## src/rtl/seq_divider.sv

```systemverilog
// Sequential restoring divider for unsigned N-bit operands.
// One quotient bit is produced per SHIFT/SUB state pair. The A, Q and M
// registers and the controlling FSM all live in this module. All outputs
// are registered, so no input reaches an output combinationally.
module seq_divider #(
  parameter int N = 4
) (
  input  logic         clk,
  input  logic         rst_n,
  input  logic         start,
  input  logic [N-1:0] dividend,
  input  logic [N-1:0] divisor,
  output logic [N-1:0] quotient,
  output logic [N-1:0] remainder,
  output logic         busy,
  output logic         done,
  output logic         div_by_zero
);

  localparam int CW = (N > 1) ? $clog2(N) : 1;
  localparam logic [CW-1:0] LAST = CW'(N - 1);

  typedef enum logic [1:0] {
    IDLE,
    SHIFT,
    SUB,
    DONE
  } state_t;

  state_t          state;
  logic [N:0]      a;
  logic [N-1:0]    q;
  logic [N-1:0]    m;
  logic [CW-1:0]   count;

  logic [N:0]      trial;
  logic [N:0]      next_a;
  logic [N-1:0]    next_q;

  // Trial subtract. A negative result (sign bit set) means the divisor
  // did not fit: keep A as it was and shift a 0 into the quotient.
  always_comb begin
    trial  = a - {1'b0, m};
    next_a = trial[N] ? a : trial;
    next_q = {q[N-1:1], ~trial[N]};
  end

  // Controller and datapath. Result registers are updated only when the
  // FSM enters DONE, so partial quotients never become visible.
  always_ff @(posedge clk or negedge rst_n) begin
    if (!rst_n) begin
      state       <= IDLE;
      a           <= '0;
      q           <= '0;
      m           <= '0;
      count       <= '0;
      quotient    <= '0;
      remainder   <= '0;
      div_by_zero <= 1'b0;
      busy        <= 1'b0;
      done        <= 1'b0;
    end else begin
      case (state)
        IDLE: begin
          done <= 1'b0;
          if (start) begin
            if (divisor != '0) begin
              a           <= '0;
              q           <= dividend;
              m           <= divisor;
              count       <= '0;
              div_by_zero <= 1'b0;
              busy        <= 1'b1;
              state       <= SHIFT;
            end else begin
              quotient    <= '1;
              remainder   <= dividend;
              div_by_zero <= 1'b1;
              done        <= 1'b1;
              state       <= DONE;
            end
          end
        end

        SHIFT: begin
          {a, q} <= {a[N-1:0], q, 1'b0};
          state  <= SUB;
        end

        SUB: begin
          a <= next_a;
          q <= next_q;
          if (count == LAST) begin
            quotient  <= next_q;
            remainder <= next_a[N-1:0];
            busy      <= 1'b0;
            done      <= 1'b1;
            state     <= DONE;
          end else begin
            count <= count + 1'b1;
            state <= SHIFT;
          end
        end

        DONE: begin
          done  <= 1'b0;
          busy  <= 1'b0;
          state <= IDLE;
        end

        default: begin
          busy  <= 1'b0;
          done  <= 1'b0;
          state <= IDLE;
        end
      endcase
    end
  end

endmodule

```

## config.mk

```make
export PLATFORM = asap7
export DESIGN_NAME = seq_divider
export DESIGN_NICKNAME = d
export VERILOG_FILES = /design/src/rtl/seq_divider.sv
export SDC_FILE = /design/constraint.sdc
export NUM_CORES = 1
export LEC_CHECK = 0
export BUFFER_PORTS_ARGS = -buffer_cell BUFx3_ASAP7_75t_R
export CAP_MARGIN = 20
export CELL_PAD_IN_SITES_DETAIL_PLACEMENT = 0
export CELL_PAD_IN_SITES_GLOBAL_PLACEMENT = 1
export CORE_MARGIN = 1.5
export CORE_UTILIZATION = 44
export CORNER = WC
export CTS_BUF_LIST = BUFx4_ASAP7_75t_R BUFx8_ASAP7_75t_R
export DETAILED_ROUTE_END_ITERATION = 10
export GPL_TIMING_DRIVEN = 0
export MAX_ROUTING_LAYER = M5
export PLACE_DENSITY_LB_ADDON = 0.1
export SYNTH_ARGS = -nofsm -noshare
export SYNTH_HDL_FRONTEND = slang
export SYNTH_SLANG_ARGS = --single-unit
```

## constraint.sdc

```tcl
# times in ps, capacitances in fF
create_clock -name clk -period 440 [get_ports clk]
set_input_delay 22 -clock clk [delete_from_list [all_inputs] [get_ports clk]]
set_output_delay 22 -clock clk [all_outputs]
set_load 5 [all_outputs]
```

Yosys cells after proc, flatten, opt, wreduce, memory -nomap -nowiden
Index checks and enable logic that the tools add are counted.
W data, S select, Z words.
{ "totals": {"in_bits": 11, "word_cells": 72, "ff_bits": 28, "out_inout_bits": 11} }
{ "op_classes": {"add_sub_neg": 2, "mux": 31, "n_eq_ne": 10, "n_bitwise": 2, "reduce_logical": 15} }
{ "ops": {"columns": ["cell", "n"], "rows": [
  ["$mux W4", 8],
  ["$reduce_and A4 Y1", 5],
  ["$pmux W4 S2", 2],
  ["$mux W5", 3],
  ["$pmux W5 S3", 1],
  ["$mux W2", 6],
  ["$ne A2 B2 Y1 const B", 6],
  ["$pmux W4 S3", 1],
  ["$pmux W2 S4", 1],
  ["$eq A2 B2 Y1 const B", 3],
  ["$mux W1", 6],
  ["$pmux W1 S3", 2],
  ["$reduce_and A3 Y1", 2],
  ["$reduce_bool A3 Y1", 2],
  ["$sub A5 B4 Y5", 1],
  ["$pmux W2 S2", 1],
  ["$reduce_and A2 Y1", 2],
  ["$reduce_bool A2 Y1", 2],
  ["$reduce_bool A4 Y1", 1],
  ["$add A2 B1 Y2 const B", 1],
  ["$eq A2 B1 Y1 const B", 1],
  ["$logic_not A2 Y1", 1],
  ["$not A1 Y1", 2]
]} }

Logic depth before layout (Yosys ltp)
Gate-level depths: netlist of the first run.
{ "depth": {"ltp_word": 4, "ltp_mapped": 8, "mapped_depth_nobuf": 8} }

Least setup slack after synthesis of the first run
OpenSTA, ideal clock, no wires.
{ "synth_path": {"path_type": "register -> register", "from": "register a[0]", "to": "register remainder[3]", "slack_ps": -34.5, "t_arrival_ps": 438.5, "stages_incl_launch_ff": 8, "path_buffers": 0, "required_time_ps": 404.0, "period_less_slack_ps": 474.5, "setup_time_ps": 36.0, "cell_sequence": "DFFASRHQNx1 > AND2x2 > FAx1 > FAx1 > XOR2x2 > AO21x1 > OR5x1 > AND4x2"} }
{ "synth_via": {"elab_chain_len": 4} }
{ "synth_lines": {"columns": ["element", "line", "text"], "rows": [
  ["from (decl)", "31", "logic [N:0] a;"],
  ["from (signal assigned)", "86", "{a, q} <= {a[N-1:0], q, 1'b0};"],
  ["from (signal assigned)", "91", "a <= next_a;"],
  ["$sub A5 B4 Y5", "43", "trial = a - {1'b0, m};"],
  ["$mux W5", "44", "next_a = trial[N] ? a : trial;"],
  ["$mux W4", "93", "if (count == LAST) begin"],
  ["$pmux W4 S2", "63", "case (state)"],
  ["to (signal assigned)", "77", "remainder <= dividend;"],
  ["to (signal assigned)", "95", "remainder <= next_a[N-1:0];"],
  ["to (decl)", "14", "output logic [N-1:0] remainder,"]
]} }
Every way passes these cells. The select of a mux whose other input is x is not followed.
A chain may end at the register's enable or synchronous reset.

Worst setup path after layout of the first run
{ "layout_path": {"from": "register m[0]", "to": "register a[2]"} }
{ "layout_via": {"elab_chain_len": 3} }
{ "layout_lines": {"columns": ["element", "line", "text"], "rows": [
  ["from (decl)", "33", "logic [N-1:0] m;"],
  ["from (signal assigned)", "70", "m <= divisor;"],
  ["$sub A5 B4 Y5", "43", null],
  ["$mux W5", "44", null],
  ["$pmux W5 S3", "63", null]
]} }
Every way passes these cells. The select of a mux whose other input is x is not followed.

==> metrics.txt, run 1 <==
WL M3 251 um; syn avg cell area roughly 0.14 sq um; post-synthesis instance total 169; Yosys top cell by area DFFASRHQNx1; # nets final around 250; CTS tree done; flop-to-flop setup slack -41 ps; global placement routability congestion 0.530; Crit Path Category flip-flop to flip-flop; yosys warns 1; CTS Buffer Depth 2; global-route usage over all layers 7.49%; highest achievable clock rate 2.08 GHz; Vias 1,836; vias in the first global route 1,767; Seq cells post-synth 28; max cap viols 0; # clock sinks 28; Netlist Area Pre-Place 24.1 sq um; area share of the largest cell type after synthesis a little over two fifths; unrepaired setup endpoints after global routing true; Antenna Nets Post-Route 0; worst slew pin tran 190 ps; Std-Cell Rows 26; RR Endpoint a[2]$_DFFE_PN0P_; Reg2Reg Depth 9; Die W 10.4 um; Crit Reg-Reg Startpoint m[0]$_DFFE_PN0P_; Worst Hold Class primary input to asynchronous set/reset pin; wl on M2 205 um; Worst IR Drop VDD ~2.8 mV; CTS root buf BUFx4; TNS Setup -313 ps; antenna diode count 0; H-tree levels 1; Layout fillers between 200 and 300; Lkg Pwr 0.283 uW; M4 wire length 32 um; setup ws final -41.4 ps; Pwr per Cell Area 13,600 mW/mm^2; Num CTS Buffers 3; final WL 499 um; status finished, violations left; CP required 491 ps; TritonRoute pass-1 iters 6; failing checks negative setup slack; Core Region 51.6 sq um; DRT iter0 DRCs 43; clk slew on worst S/H paths 43 ps; Critical Path Sink Type flip-flop; vias per cell 6.29; final period utilization 109%; count of unique library cells instantiated by Yosys 35; routed len/inst 1.71 um; Worst EP arrival 532 ps; post-detail-place hpwl approximately 380 um; CP Cell Sequence INVx2 > AND2x4 > FAx1 > AO21x1 > BUFx3 > AOI211x1 > OR3x1 > AO21x1 > AOI22x1; crit path time final 481 ps; GR Overflow Total 0; Final Core Density 59.3%; Slew headroom approximately two fifths; I/O Buffers 21; FFs w/ async S/R, synth 100%; Residual DRC 0; skew final 6.16 ps; Seq/Total Area, Yosys ~44%; largest net degree at the start of global routing 29; max incr delay on CP 102 ps; Final Max Slew Viols 0; placed inst area 28.7 sq um; Clk Latency, worst-skew pair slightly above 80 ps; final hold violations 0; I/O pin count 22; synth top area cells DFFASRHQNx1 (44%), OA21x2 (5.1%), AO21x1 (4.7%); post-route cell area 30.6 sq um; first-pass GRT wire length between 800 and 900 um; most used cell, CP AO21x1; CP startpoint kind flip-flop; Die Span Y 10.4 um; # setup viols final 11; Setup WS pre-CTS -65.9 ps; worst-path maximum fanout 3; Most used DFF post-synth DFFASRHQNx1; die area approximately 110 sq um; Final Power 415 uW; Layout area overhead 26.8%; Initial Util 46.8%; share of cells above drive strength 1 39.2%; slowest stage cell, crit path DFFASRHQNx1
[placed cells by master, fill, tap and decap left out, types with 2 or more instances in the layout]
master	count
DFFASRHQNx1	28
TIEHIx1	28
BUFx2	25
BUFx3	24
INVx1	20
AO21x1	13
OA21x2	12
NAND2x1	10
AOI21x1	8
AND2x2	6
AOI22x1	6
OA211x2	6
OAI21x1	5
OR3x1	5
AND3x1	5
AO32x1	5
OR4x1	3
AND3x2	3
BUFx4	3
INVx2	2
NOR2x1	2
OR5x1	2
NAND2x2	2
OAI22x1	2
FAx1	2
[report_power, final]
part	total (uW)	internal, uW	leakage, uW	switching, uW
clock	28.4	10.5	0.00601	17.9
sequential	129	101	0.0682	28.3
combinational	258	125	0.209	132
total	415	236	0.283	178
[stage by stage]
step,hold WS (ps),cells
after floorplan,-6.25,196
after global placement,47.5,269
after CTS,14.3,291
final,13.4,292
after detailed placement,48.6,269
after global routing,16.0,292
[Yosys cell counts, types with 6 or more instances]
master	instances
BUFx2	7
AOI21x1	8
INVx1	21
DFFASRHQNx1	28
OA211x2	6
AO21x1	13
AOI22x1	6
NAND2x1	11
OA21x2	12
AND2x2	7
[final cells by class]
| type | count | area (sq um) | area share, % |
|---|---|---|---|
| plain buffers | 10 | 0.831 | 2.72 |
| tie cells | 28 | 1.22 | 4.00 |
| inverters | 23 | 1.08 | 3.53 |
| well taps | 52 | 1.52 | 4.96 |
| flip-flops and latches | 28 | 10.6 | 34.7 |
| multi-input cells | 107 | 11.7 | 38.3 |
| clock inverters | 1 | 0.0729 | 0.238 |
| repair buffers | 40 | 3.24 | 10.6 |
| clock buffers | 3 | 0.306 | 1.00 |
[flip-flops by register name (all words and copies together) (netlist names)]
name,cells
busy,1
remainder,4
q,4
done,1
a,5
div_by_zero,1
count,2
state,2
m,4
quotient,4
[metal layers]
| metal | track usage, % | share of wire [%] |
|---|---|---|
| M2 | 13.5 | 41 |
| M4 | 1.21 | 6.4 |
| M6 | - | 0 |
| M3 | 11.9 | 50 |
| M7 | - | 0 |
| M5 | 1.29 | 2.0 |
[what timing repair did]
| action | CTS | global route |
|---|---|---|
| setup buffers | 5 | 1 |
| hold endpoints to repair | 39 | 0 |
| pin swaps | 4 | 3 |
| cloned | 0 | 0 |
| endpoints found under the setup margin | 11 | 11 |
| hold buffers | 13 | 0 |
| resized for setup | 1 | 1 |
[worst max-delay path, delay by kind of cell, from the launching register on]
family | cells | cell delay, ps
and+or+nand+nor | 2 | 83
AOI/OAI and AO/OA | 4 | 151
adders and majority gates | 1 | 67
buffers and inverters | 2 | 49
DFF | 1 | 102
[cell families after synthesis]
kind of cell | after synthesis | synth area share [%]
buffers and inverters | 33 | 7.85
other | 1 | 0.181
AOI/OAI and AO/OA | 61 | 28.5
and+or+nand+nor | 41 | 15.9
adders and majority gates | 3 | 2.24
DFF | 28 | 44.0
xor gates and xnor gates | 2 | 1.33
[worst max-delay path by stage]
stage                startpoint                        to  slack [ps]
2_1_floorplan  a[0]$_DFFE_PN0P_  remainder[3]$_DFFE_PN0P_         -31
3_3_place_gp   a[0]$_DFFE_PN0P_  remainder[3]$_DFFE_PN0P_         -58
3_5_place_dp   m[0]$_DFFE_PN0P_  remainder[3]$_DFFE_PN0P_         -66
4_1_cts        m[0]$_DFFE_PN0P_  remainder[3]$_DFFE_PN0P_         -43
5_1_grt        m[0]$_DFFE_PN0P_          a[1]$_DFFE_PN0P_         -54
6_report       m[0]$_DFFE_PN0P_          a[2]$_DFFE_PN0P_         -41
Note: power is estimated with default switching activity, not from simulation.
==> run 2: changes to the inputs <==
CORE_UTILIZATION = 48   (was 44)
clock period = 530 ps   (was 440 ps; I/O delays follow)
==> metrics.txt, run 2 (synthesis results as in run 1) <==
H-tree levels 1 (unchanged); worst slew pin tran 184 ps (was 190 ps); final period utilization 96.5% (was 109%); Final Core Density 62.8% (was 59.3%); Worst Hold Class primary input to flip-flop (was primary input to asynchronous set/reset pin); Critical Path Sink Type flip-flop (unchanged); CTS Buffer Depth 2 (unchanged); clock network power share 7.1% (was 6.8%); unrepaired setup endpoints after global routing false (was true); antenna diode count 0 (unchanged); global-route usage over all layers 7.92% (was 7.49%); highest achievable clock rate 1.95 GHz (was 2.08 GHz); Reg area 10.6 sq um (unchanged); switching portion of total power 43.4% (was 43.0%); Final Max Slew Viols 0 (unchanged); Num CTS Buffers 3 (unchanged); Die W 10.1 um (was 10.4 um); Lkg Pwr 0.273 uW (was 0.283 uW); Vias 1,815 (was 1,836); placed cells 267 (was 269); DRT iter0 DRCs 30 (was 43); GRT M2 Usage 14.1% (was 13.5%); vias in the first global route 1,700 (was 1,767); routing usage on M3 12.2% (was 11.9%); status finished clean (was finished, violations left); Psw 147 uW (was 178 uW); final hold violations 0 (unchanged); Reg2Reg Depth 8 (was 9); Layout fillers 276 (was 295); min-delay src dividend[2]; CP Launch Point m[0]$_DFFE_PN0P_ (unchanged); setup ws final 18.3 ps (was -41.4 ps); # clock sinks 28 (unchanged); Initial Util 50.5% (was 46.8%); CTS tree done (unchanged); routed len/inst 1.70 um (was 1.71 um); Crit Path Category flip-flop to flip-flop (unchanged); share of cells above drive strength 1 36.8% (was 39.2%); vias per cell 6.39 (was 6.29); Layout area overhead 24.3% (was 26.8%); worst-path maximum fanout 4 (was 3); Min-Delay Path Depth 4; TritonRoute pass-1 iters 3 (was 6); post-detail-place hpwl 385 um (was 380 um); Core Region 47.7 sq um (was 51.6 sq um); max cap viols 0 (unchanged); Worst IR Drop VDD 2.09 mV (was 2.80 mV); skew final 5.69 ps (was 6.16 ps); Seq pwr share 31.6% (was 31.1%); GR Overflow Total 0 (unchanged); Top reg by flops a (unchanged); Worst EP arrival 566 ps (was 532 ps); M4 global-route usage 1.05% (was 1.21%); I/O Buffers 21 (unchanged); first-pass GRT wire length 788 um (was 825 um); I/O pin count 22 (unchanged); Combinational Power Share 61.3% (was 62.1%); CP required 584 ps (was 491 ps); Clk Latency, worst-skew pair 80 ps (about the same); largest net degree at the start of global routing 29 (unchanged); final WL 484 um (was 499 um); Post-Layout Cell Count 284 (was 292); CP startpoint kind flip-flop (unchanged); crit path time final 512 ps (was 481 ps); die area 102 sq um (was 108 sq um); number of flip-flops in the largest register 5 (unchanged); Crit Reg-Reg Startpoint m[0]$_DFFE_PN0P_ (unchanged); Top Usage Layer GRT M2 (unchanged); Antenna Nets Post-Route 0 (unchanged); clk slew on worst S/H paths 46 ps (was 43 ps); area occupied by multi-input gates 11.6 sq um (was 11.7 sq um); Die Span Y 10.1 um (was 10.4 um); Setup WS pre-CTS 19.2 ps (was -65.9 ps); Slew headroom 42.6% (was 40.6%); Pint 192 uW (was 236 uW); commonest non-fill, non-tap cells in the layout DFFASRHQNx1 (28), TIEHIx1 (28), BUFx3 (23) (was DFFASRHQNx1 (28), TIEHIx1 (28), BUFx2 (25)); TNS Setup 0 ps (was -313 ps); Pwr per Cell Area 11,300 mW/mm^2 (was 13,600 mW/mm^2); Residual DRC 0 (unchanged); global placement routability congestion 0.569 (was 0.530); # nets final 248 (was 254); CTS root buf BUFx4 (unchanged); Std-Cell Rows 25 (was 26); # setup viols final 0 (was 11)
run 2: cell types whose count changed in the layout (fill, tap and decap cells not counted), sizes merged:
cell / previous run / this run
BUF: 53 / 47
run 2: layer usage:
| layer | share of wire [%] | wire (um) |
|---|---|---|
| M3 | 51 | 246 |
| M4 | 6.8 | 33 |
| M7 | 0 | 0 |
| M2 | 38 | 186 |
| M5 | 3.7 | 18 |
| M6 | 0 | 0 |
run 2: final cells by class:
cell class / count / share of cell area [%]
plain buffers: 10 / 2.77
flip-flops and latches: 28 / 35.4
well taps: 50 / 4.86
repair buffers: 34 / 9.29
multi-input cells: 107 / 38.8
clock inverters: 1 / 0.243
tie cells: 28 / 4.08
clock buffers: 3 / 1.02
inverters: 23 / 3.55
run 2: power groups by stage:
stage	combinational, uW	clock (uW)	sequential [uW]
finish	208	24.2	107
global route	218	25.7	110
CTS	204	24.3	108
detailed placement	202	0	110
global placement	199	0	109
floorplan	170	0	106
run 2: metrics by stage:
step / cell area (sq um) / hold slack [ps] / power, uW
after CTS: 29.7 / 1.91 / 336
after global routing: 30.0 / 2.98 / 353
after global placement: 28.6 / 50.7 / 307
final: 30.0 / 3.29 / 340
after detailed placement: 28.6 / 52.1 / 312
after floorplan: 25.3 / -1.75 / 276
run 2: repair_timing:
action / CTS / global route
hold endpoints to repair: 38 / 0
hold buffers: 10 / 0
setup buffers: 0 / 3
endpoints found under the setup margin: 0 / 1
gates resized for setup: 0 / 1
run 2: final timing paths:
path | to | slack [ps]
max in group asynchronous | remainder[3]$_DFFE_PN0P_ | 472
max | remainder[3]$_DFFE_PN0P_ | 18
min | remainder[2]$_DFFE_PN0P_ | 3
min reg2reg | done$_DFFE_PN0P_ | 83
max reg2reg | remainder[3]$_DFFE_PN0P_ | 18
min in group asynchronous | remainder[0]$_DFFE_PN0P_ | 15
run 2: worst max-delay path, cell delays in order, from the launching register on:
cell,delay (ps)
DFFASRHQNx1,101
INVx1,33
AND2x2,40
FAx1,65
AO21x1,51
AO221x1,64
AO21x1,46
OR5x1,36
AND4x2,49
